--- config.mk ---
export PLATFORM = asap7
export DESIGN_NAME = chunked_adder_flat
export DESIGN_NICKNAME = d
export VERILOG_FILES = /design/src/rtl/chunked_adder_if.sv /design/src/rtl/chunked_adder.sv /design/src/flat_wrapper.sv
export SDC_FILE = /design/constraint.sdc
export NUM_CORES = 1
export LEC_CHECK = 0
export ABC_AREA = 1
export BUFFER_PORTS_ARGS = -buffer_cell BUFx2_ASAP7_75t_R
export CAP_MARGIN = 20
export CORE_MARGIN = 1
export CORE_UTILIZATION = 45
export CORNER = WC
export CTS_CLUSTER_SIZE = 14
export DETAILED_ROUTE_END_ITERATION = 8
export GPL_TIMING_DRIVEN = 1
export MAX_ROUTING_LAYER = M5
export PLACE_DENSITY = 0.63
export SLEW_MARGIN = 20
export SYNTH_ARGS = -nofsm -noshare
export SYNTH_HDL_FRONTEND = slang
export SYNTH_SLANG_ARGS = --single-unit
--- constraint.sdc ---
# times in ps, capacitances in fF
create_clock -name clk -period 1228 [get_ports clk]
set_input_delay 245.6 -clock clk [delete_from_list [all_inputs] [get_ports clk]]
set_output_delay 245.6 -clock clk [all_outputs]
set_load 5 [all_outputs]
--- src/rtl/chunked_adder_if.sv ---
// rtl/chunked_adder_if.sv - operand/result handshake bundle for chunked_adder; sub present only with ADDER_SUB_EN
interface chunked_adder_if #(
    parameter int DATA_W = 32
);
    logic              req_valid;
    logic              req_ready;
    logic [DATA_W-1:0] a;
    logic [DATA_W-1:0] b;
    logic              carry_in;
`ifdef ADDER_SUB_EN
    logic              sub;
`endif
    logic              rsp_valid;
    logic              rsp_ready;
    logic [DATA_W-1:0] sum;
    logic              carry_out;
    logic              overflow;
    logic              busy;

`ifdef ADDER_SUB_EN
    modport master (
        output req_valid, a, b, carry_in, sub, rsp_ready,
        input  req_ready, rsp_valid, sum, carry_out, overflow, busy
    );
    modport slave (
        input  req_valid, a, b, carry_in, sub, rsp_ready,
        output req_ready, rsp_valid, sum, carry_out, overflow, busy
    );
`else
    modport master (
        output req_valid, a, b, carry_in, rsp_ready,
        input  req_ready, rsp_valid, sum, carry_out, overflow, busy
    );
    modport slave (
        input  req_valid, a, b, carry_in, rsp_ready,
        output req_ready, rsp_valid, sum, carry_out, overflow, busy
    );
`endif
endinterface

--- src/rtl/chunked_adder.sv ---
// rtl/chunked_adder.sv - multi-cycle chunked adder, CHUNK_W bits per clock; ADDER_SUB_EN adds subtract mode
module chunked_adder #(
    parameter int DATA_W  = 32,
    parameter int CHUNK_W = 8
) (
    input  logic            clk,
    input  logic            rst,
    chunked_adder_if.slave  bus
);
    localparam int NUM_CHUNKS = DATA_W / CHUNK_W;
    localparam int CNT_W      = (NUM_CHUNKS > 1) ? $clog2(NUM_CHUNKS) : 1;

    localparam logic [1:0] IDLE = 2'd0;
    localparam logic [1:0] BUSY = 2'd1;
    localparam logic [1:0] DONE = 2'd2;

    logic [1:0]         state;
    logic [CNT_W-1:0]   cnt;
    logic               carry_q;
    logic               ovf_q;
    logic [DATA_W-1:0]  a_q;
    logic [DATA_W-1:0]  b_q;
    logic [DATA_W-1:0]  sum_q;

    logic               op_sub;
    logic [DATA_W-1:0]  b_eff;
    logic               c0;
    logic               last_chunk;
    int                 lo;
    logic [CHUNK_W-1:0] chunk_a;
    logic [CHUNK_W-1:0] chunk_b;
    logic [CHUNK_W-1:0] chunk_sum;
    logic               chunk_carry;

`ifdef ADDER_SUB_EN
    assign op_sub = bus.sub;
`else
    assign op_sub = 1'b0;
`endif

    // Subtraction is A + ~B + ~borrow, so B and the carry-in are inverted once at accept
    assign b_eff      = op_sub ? ~bus.b : bus.b;
    assign c0         = bus.carry_in ^ op_sub;
    assign last_chunk = (cnt == CNT_W'(NUM_CHUNKS - 1));

    // One chunk slice of the stored operands plus the running carry
    always_comb begin
        lo        = int'(cnt) * CHUNK_W;
        chunk_a   = a_q[lo +: CHUNK_W];
        chunk_b   = b_q[lo +: CHUNK_W];
        {chunk_carry, chunk_sum} = {1'b0, chunk_a} + {1'b0, chunk_b} + {{CHUNK_W{1'b0}}, carry_q};
    end

    // Handshake FSM and chunk-serial datapath; outputs freeze in DONE until consumed
    always_ff @(posedge clk or posedge rst) begin
        if (rst) begin
            state   <= IDLE;
            cnt     <= '0;
            carry_q <= 1'b0;
            ovf_q   <= 1'b0;
            a_q     <= '0;
            b_q     <= '0;
            sum_q   <= '0;
        end else begin
            case (state)
                IDLE: begin
                    if (bus.req_valid) begin
                        a_q     <= bus.a;
                        b_q     <= b_eff;
                        carry_q <= c0;
                        cnt     <= '0;
                        sum_q   <= '0;
                        ovf_q   <= 1'b0;
                        state   <= BUSY;
                    end
                end
                BUSY: begin
                    sum_q[lo +: CHUNK_W] <= chunk_sum;
                    carry_q              <= chunk_carry;
                    cnt                  <= cnt + 1'b1;
                    if (last_chunk) begin
                        // Top chunk holds the sign bits of A, B' and the result
                        ovf_q <= (a_q[DATA_W-1] == b_q[DATA_W-1]) &&
                                 (chunk_sum[CHUNK_W-1] != a_q[DATA_W-1]);
                        state <= DONE;
                    end
                end
                DONE: begin
                    if (bus.rsp_ready) begin
                        state <= IDLE;
                    end
                end
                default: state <= IDLE;
            endcase
        end
    end

    assign bus.req_ready = (state == IDLE);
    assign bus.rsp_valid = (state == DONE);
    assign bus.busy      = (state == BUSY);
    assign bus.sum       = sum_q;
    assign bus.carry_out = carry_q;
    assign bus.overflow  = ovf_q;
endmodule
--- src/flat_wrapper.sv ---
// flat-port wrapper written by rule: the top's interface ports become plain ports
module chunked_adder_flat 
#(
    parameter int DATA_W  = 32,
    parameter int CHUNK_W = 8
)
  (clk, rst, bus_req_valid, bus_a, bus_b, bus_carry_in, bus_rsp_ready, bus_req_ready, bus_rsp_valid, bus_sum, bus_carry_out, bus_overflow, bus_busy);
  chunked_adder_if #(.DATA_W(DATA_W)) bus_i ();
  input  logic clk;
  input  logic rst;
  input wire logic [$bits(bus_i.req_valid)-1:0] bus_req_valid;
  input wire logic [$bits(bus_i.a)-1:0] bus_a;
  input wire logic [$bits(bus_i.b)-1:0] bus_b;
  input wire logic [$bits(bus_i.carry_in)-1:0] bus_carry_in;
  input wire logic [$bits(bus_i.rsp_ready)-1:0] bus_rsp_ready;
  output wire logic [$bits(bus_i.req_ready)-1:0] bus_req_ready;
  output wire logic [$bits(bus_i.rsp_valid)-1:0] bus_rsp_valid;
  output wire logic [$bits(bus_i.sum)-1:0] bus_sum;
  output wire logic [$bits(bus_i.carry_out)-1:0] bus_carry_out;
  output wire logic [$bits(bus_i.overflow)-1:0] bus_overflow;
  output wire logic [$bits(bus_i.busy)-1:0] bus_busy;
  assign bus_i.req_valid = bus_req_valid;
  assign bus_i.a = bus_a;
  assign bus_i.b = bus_b;
  assign bus_i.carry_in = bus_carry_in;
  assign bus_i.rsp_ready = bus_rsp_ready;
  assign bus_req_ready = bus_i.req_ready;
  assign bus_rsp_valid = bus_i.rsp_valid;
  assign bus_sum = bus_i.sum;
  assign bus_carry_out = bus_i.carry_out;
  assign bus_overflow = bus_i.overflow;
  assign bus_busy = bus_i.busy;
  chunked_adder #(.DATA_W(DATA_W), .CHUNK_W(CHUNK_W)) u_core (.clk(clk), .rst(rst), .bus(bus_i));
endmodule
==> results of run 1 <==
cell type report:
type | count | area (sq um)
sequential | 102 | 38.7
fill | 988 | 82.8
timing repair buffer | 110 | 8.15
clock buffer | 12 | 1.37
tie | 102 | 4.46
multi-input combinational | 343 | 34.6
inverter | 85 | 3.89
tap | 98 | 2.86
clock inverter | 4 | 0.350
report_power, final:
group          switching, W  total (W)  internal, W  leakage, nW
clock network     0.0000254  0.0000426    0.0000172         29.0
logic              0.000190   0.000314     0.000123          551
registers         0.0000288   0.000153     0.000124          227
logic make-up after synthesis:
group,count (synthesis),share of synthesized area (%)
and+or+nand+nor,168,18.4
AOI/OAI and AO/OA,163,21.7
buffers and inverters,126,10.1
DFF,102,47.4
xor gates and xnor gates,9,1.77
adders and majority gates,3,0.662
other,1,0.0537
metal layers:
metal	vias up	wire length [microns]	share of wire, %	track usage [%]
M2	2908	654	40	19.5
M4	61	91	5.6	1.71
M3	259	816	50	17.2
M6	0	0	0	-
M7	-	0	0	-
M5	0	72	4.4	3.30
M1	2069	-	-	-
synthesized netlist by cell type:
| cell | count |
|---|---|
| AND2x2 | 11 |
| AND2x4 | 1 |
| AND3x1 | 3 |
| AO21x1 | 71 |
| AO32x1 | 13 |
| AOI211x1 | 2 |
| AOI21x1 | 11 |
| AOI22x1 | 10 |
| BUFx12f | 6 |
| BUFx2 | 32 |
| BUFx4f | 1 |
| BUFx6f | 1 |
| BUFx8 | 1 |
| DFFASRHQNx1 | 102 |
| FAx1 | 2 |
| INVx1 | 83 |
| INVx3 | 1 |
| INVx8 | 1 |
| MAJx2 | 1 |
| NAND2x1 | 31 |
| NAND2x2 | 2 |
| NOR2x1 | 117 |
| NOR2x2 | 1 |
| OA211x2 | 2 |
| OA21x2 | 2 |
| OAI21x1 | 40 |
| OAI22x1 | 12 |
| OR2x4 | 1 |
| OR3x1 | 1 |
| TIEHIx1 | 1 |
| XNOR2x2 | 1 |
| XOR2x2 | 8 |
sequential cells by signal, indices dropped and copies added, names as in the netlist:
name and count:
u_core.a_q 32, u_core.b_q 32, u_core.bus.sum 32, u_core.state 2, u_core.bus.overflow 1, u_core.bus.carry_out 1, u_core.cnt 2
through the flow:
| step | setup WS [ps] | hold WS, ps | power, W | cells |
|---|---|---|---|---|
| after floorplan | 504 | 78.8 | 0.000444 | 673 |
| after global placement | 454 | 82.8 | 0.000467 | 840 |
| after detailed placement | 447 | 83.6 | 0.000470 | 840 |
| after CTS | 439 | 82.7 | 0.000512 | 856 |
| after global routing | 398 | 85.4 | 0.000532 | 856 |
| final | 440 | 82.8 | 0.000509 | 856 |
critical path: stages, from the launching register on:
cell	delay [ps]
DFFASRHQNx1	87
BUFx2	91
INVx3	79
NOR2x2	64
AOI22x1	27
OA211x2	62
FAx1	65
INVx1	35
AOI21x1	27
AOI21x1	19
AOI21x1	38
AOI211x1	84
OAI21x1	36
NAND2x1	20
OAI21x1	19
worst max path at each step:
stage,from,to,slack (ps),cells after the start
finish,u_core.cnt[1]$_DFFE_PP0P_,u_core.bus.overflow$_DFFE_PP0P_,440,14
global route,u_core.cnt[1]$_DFFE_PP0P_,u_core.bus.overflow$_DFFE_PP0P_,398,14
global placement,u_core.cnt[1]$_DFFE_PP0P_,u_core.bus.overflow$_DFFE_PP0P_,454,14
floorplan,rst,u_core.a_q[0]$_DFFE_PP0P_,504,1
detailed placement,u_core.cnt[1]$_DFFE_PP0P_,u_core.bus.overflow$_DFFE_PP0P_,447,14
CTS,u_core.cnt[1]$_DFFE_PP0P_,u_core.bus.overflow$_DFFE_PP0P_,439,14
==> metrics, run 1 <==
skew final 7.12 ps; max_slew headroom 27.8%; final WL 1.64 mm; core region area 177 sq um; Die ar. 239 sq um; boundary pin count 106; Worst-Skew Late Latency 97 ps; Post CTS Setup Buffer Count 0; post-synth top area cell DFFASRHQNx1; post-DP HPWL 1.28 mm; Period minus WS final 788 ps; WS Path Type flip-flop to flip-flop; mapped cell area 81.5 sq um; hold path start u_core.bus.sum[15]$_DFFE_PP0P_; width of the die 15.5 microns; Yosys top cell area share 47.4%; Max Cap Viol 0; DR iter-0 viols 169; Critical Path End Type flip-flop; design area 94.4 sq um; htree depth 3; FP Rows 49; unrepaired setup endpoints after global routing false; CTS root buf BUFx4; CP arrival 856 ps; vias 5297; number of diodes 0; sequential area share after synthesis 47.4%; drt wl/cell 1.91 microns; Pre-antenna DRT Iters 4; reg2reg setup slack 440 ps; Worst setup SP type flip-flop; vias per cell 6.19; Register-to-Register Path Depth 14; Setup TNS 0 ps; crit-path max FO 16; Netlist cell types 32; cts repair resizes 0; clock-pin slew on the worst setup and hold paths 45 ps; CTS sink count 102; top post-synthesis cells by area DFFASRHQNx1, NOR2x1, AO21x1; Placed Area 92.6 sq um; Hold Crit Class flip-flop to flip-flop; register bit count reported by yosys 102; most frequent cells in the layout NOR2x1, BUFx2, DFFASRHQNx1, TIEHIx1, INVx1; share of layout cells above drive strength 1 21.0%; end-of-flow core utilization 53.3%; Hold EP u_core.bus.sum[15]$_DFFE_PP0P_; IO Port Bufs 105; worst r2r src u_core.cnt[1]$_DFFE_PP0P_; global-route wire length before repair 2.61 mm; maximum VDD drop 1680 uV; most common cell after layout, fill and taps aside NOR2x1; Final nets 824; total gr overflow 0; routability cong. 0.662; CTS max path bufs 2; CTS tree done; Yosys warnings 1; Min-Delay Path Depth 1; final count of hold timing violations 0; largest net degree at the start of global routing 65; DRC 0; hold-fix buffers at CTS 0; vias in the first global route 5203; Starting Density 46.0%; outcome finished clean; Pleak 808 nW; worst slew pin tran 231 ps; Layout Area Growth over Synthesis 15.8%; die height 15.5 microns; pwr dens 5400 nW/um^2; Syn Area/Cell 0.143 sq um; Slew Viols, Final 0; Setup Viol. Count Final 0; ANT nets after route 0; Critical Path RT 1296 ps; Gate Count Post-Synth 572; Tcrit/Tclk final 64.2%; Critical R2R Capture u_core.bus.overflow$_DFFE_PP0P_; total global-route track usage 11.1%; CTS buffer count 9; FMAX 1270 MHz
Note: power is estimated with default switching activity, not from simulation.
==> run 2: changes to the inputs <==
--- a/config.mk
+++ b/config.mk
@@ -5,7 +5,7 @@
 export SDC_FILE = /design/constraint.sdc
 export NUM_CORES = 1
 export LEC_CHECK = 0
-export ABC_AREA = 1
+export ABC_AREA = 0
 export BUFFER_PORTS_ARGS = -buffer_cell BUFx2_ASAP7_75t_R
 export CAP_MARGIN = 20
 export CORE_MARGIN = 1
@@ -15,7 +15,7 @@
 export DETAILED_ROUTE_END_ITERATION = 8
 export GPL_TIMING_DRIVEN = 1
 export MAX_ROUTING_LAYER = M5
-export PLACE_DENSITY = 0.63
+export PLACE_DENSITY = 0.66
 export SLEW_MARGIN = 20
 export SYNTH_ARGS = -nofsm -noshare
 export SYNTH_HDL_FRONTEND = slang
==> constraint.sdc (replaced) <==
# times in ps, capacitances in fF
create_clock -name clk -period 650 [get_ports clk]
set_input_delay 130 -clock clk [delete_from_list [all_inputs] [get_ports clk]]
set_output_delay 130 -clock clk [all_outputs]
set_load 5 [all_outputs]
==> metrics, run 2 <==
outcome finished clean; boundary pin count 106 (unchanged); CP arrival 699 ps (-157 ps); global-route wire length before repair 2.70 mm (+3.2%); Critical Path RT 720 ps (-576 ps); count leader, synth DFFASRHQNx1; vias in the first global route 5302 (+1.9%); WS Path Type flip-flop to flip-flop; Comb power frac 64.4% (+2.7 points); design area 98.6 sq um (+4.5%); max_slew headroom 28.5% (+0.70 points); clock power share 7.5% (-0.9 points); Critical Path End Type flip-flop; post-DP HPWL 1.29 mm (+1.1%); Die ar. 241 sq um (+0.74%); Hold Crit Class input pin to flip-flop; final count of hold timing violations 0 (unchanged); CTS tree done; Setup Viol. Count Final 0 (unchanged); Pre-antenna DRT Iters 4 (unchanged); pwr dens 10600 nW/um^2 (+96%); Gate Count Post-Synth 551 (-3.7%); post-synth top area cell DFFASRHQNx1; Slew Viols, Final 0 (unchanged); routability cong. 0.633 (-4.4%); Worst-Skew Late Latency 99 ps (+2 ps); CTS sink count 102 (unchanged); drt wl/cell 1.98 microns (+3.5%); total global-route track usage 11.3% (+0.27 points); DR iter-0 viols 184 (+8.9%); Yosys warnings 1 (unchanged); ANT nets after route 0 (unchanged); Tcrit/Tclk final 96.7% (+33 points); total gr overflow 0 (unchanged); skew final 7.96 ps (+0.841 ps); crit-path max FO 5 (-11); Async SR Flop Fraction 100% (unchanged); Worst setup SP type flip-flop; unrepaired setup endpoints after global routing false; die height 15.5 microns (+0.37%); Final Total Pwr 0.00104 W (+100%); Final nets 826 (+0.24%); Placed Area 96.2 sq um (+3.8%); FP Rows 49 (unchanged); top post-synthesis cells by area DFFASRHQNx1, OA21x2, NAND2x1; hold-fix buffers at CTS 0 (unchanged); main flop type after synthesis DFFASRHQNx1; CTS root buf BUFx4; Pleak 891 nW (+10%); final WL 1.70 mm (+3.7%); register bit count reported by yosys 102 (unchanged); width of the die 15.5 microns (+0.37%); switching share of power 44.0% (-4.0 points); IO Port Bufs 105 (unchanged); Yosys top cell area share 47.0% (-0.40 points); Period minus WS final 629 ps (-160 ps); sequential area share after synthesis 47.0% (-0.40 points); share of layout cells above drive strength 1 41.3% (+20 points); core region area 178 sq um (+0.40%); htree depth 3 (unchanged); top cells by count, synth DFFASRHQNx1, NAND2x1, OA21x2, INVx1, BUFx2; CTS buffer count 9 (unchanged); largest net degree at the start of global routing 89 (+37%); Setup WS post-layout 21.2 ps (-418 ps); Max Cap Viol 0 (unchanged); Starting Density 46.2% (+0.21 points); vias per cell 6.60 (+6.7%); DRC 0 (unchanged); fillers 988 (unchanged); clock-pin slew on the worst setup and hold paths 45 ps (about the same); Net Sw Power 0.000459 W (+88%); most frequent cells in the layout BUFx2, DFFASRHQNx1, TIEHIx1; CTS max path bufs 2 (unchanged); maximum VDD drop 3650 uV (+120%); Layout Area Growth over Synthesis 19.9%; Netlist cell types 29 (-9.4%); worst slew pin tran 229 ps (-2.25 ps); Syn Area/Cell 0.149 sq um (+4.7%); most common cell after layout, fill and taps aside BUFx2; Internal Pwr Total 0.000583 W (+120%); DP Worst Slack -7.29 ps (-454 ps); FMAX 1590 MHz (+25%); number of diodes 0 (unchanged); mapped cell area 82.2 sq um (+0.86%); vias 5666 (+7.0%); part of the power in registers 28.0% (-2.0 points)
-- run 2: cell count changes after synthesis, moves of 19 or more --
cell | previous run | this run
OR3x1 | 1 | 21
OR2x2 | 0 | 21
OA21x2 | 2 | 71
OAI21x1 | 40 | 12
AO21x1 | 71 | 16
NOR2x1 | 117 | 7
NAND2x1 | 31 | 80
OA211x2 | 2 | 21
INVx1 | 83 | 59
-- run 2: worst paths after layout --
path | from | end | cells past startpoint | slack [ps]
worst min register to register | u_core.bus.sum[28]$_DFFE_PP0P_ | u_core.bus.sum[28]$_DFFE_PP0P_ | 1 | 83
worst max-delay path | u_core.cnt[1]$_DFFE_PP0P_ | u_core.bus.carry_out$_DFFE_PP0P_ | 14 | 21
worst max register to register | u_core.cnt[1]$_DFFE_PP0P_ | u_core.bus.carry_out$_DFFE_PP0P_ | 14 | 21
max in group asynchronous | rst | u_core.b_q[23]$_DFFE_PP0P_ | 3 | 428
min in group asynchronous | rst | u_core.a_q[23]$_DFFE_PP0P_ | 2 | 66
worst min-delay path | bus_b[6] | u_core.b_q[6]$_DFFE_PP0P_ | 2 | 57
-- run 2: layout make-up --
| cell class | count | area [sq um] | area share, % |
|---|---|---|---|
| multi-input cells | 355 | 38.5 | 39.0 |
| clock inverters | 4 | 0.365 | 0.370 |
| tie cells | 102 | 4.46 | 4.53 |
| flip-flops and latches | 102 | 38.7 | 39.2 |
| well taps | 98 | 2.86 | 2.90 |
| clock buffers | 12 | 1.27 | 1.29 |
| inverters | 60 | 2.70 | 2.74 |
| repair buffers | 125 | 9.80 | 9.94 |
-- run 2: power groups by stage --
stage | Sequential [W] | Clock (W) | Combinational [W]
2_1_floorplan | 0.000288 | 0 | 0.000574
3_3_place_gp | 0.000298 | 0 | 0.000652
3_5_place_dp | 0.000298 | 0 | 0.000660
4_1_cts | 0.000293 | 0.0000796 | 0.000664
5_1_grt | 0.000297 | 0.0000838 | 0.000703
6_report | 0.000292 | 0.0000786 | 0.000672
-- run 2: metal layers --
| metal | GRT usage (%) | routed length (microns) |
|---|---|---|
| M2 | 20.7 | 679 |
| M3 | 16.7 | 822 |
| M4 | 2.16 | 124 |
| M5 | 3.19 | 69 |
| M6 | - | 0 |
| M7 | - | 0 |
-- run 2: kinds of logic after synthesis --
| kind of cell | synth area share, % |
|---|---|
| and+or+nand+nor | 19.2 |
| DFF | 47.0 |
| xor gates and xnor gates | 1.17 |
| AOI/OAI and AO/OA | 25.2 |
| adders and majority gates | 1.13 |
| buffers and inverters | 6.24 |
| other | 0.0532 |
-- run 2: timing repair --
item	CTS	global route
pin swaps	0	5
setup endpoints to repair	11	11
setup buffers	2	1
resized for setup	0	4
-- run 2: worst max-delay path, stage by stage (launching register included) --
cell and delay (ps):
DFFASRHQNx1 103, BUFx3 40, AND2x2 31, AO21x1 32, OR2x2 34, OA21x2 30, FAx1 44, BUFx3 43
FAx1 29, INVx1 20, MAJx2 34, AO21x2 38, AO21x2 42, AND4x1 48, OA21x2 33
-- run 2: through the flow --
| step | util [%] | instances | setup TNS [ps] | hold WS, ps |
|---|---|---|---|---|
| 2_1_floorplan | - | 652 | -997 | 80.1 |
| 3_3_place_gp | 53.9 | 836 | -3.12 | 84.3 |
| 3_5_place_dp | 54.1 | 838 | -28.7 | 84.4 |
| 4_1_cts | 55.1 | 856 | 0 | 53.6 |
| 5_1_grt | 55.4 | 858 | 0 | 48.0 |
| 6_report | 55.4 | 858 | 0 | 56.9 |
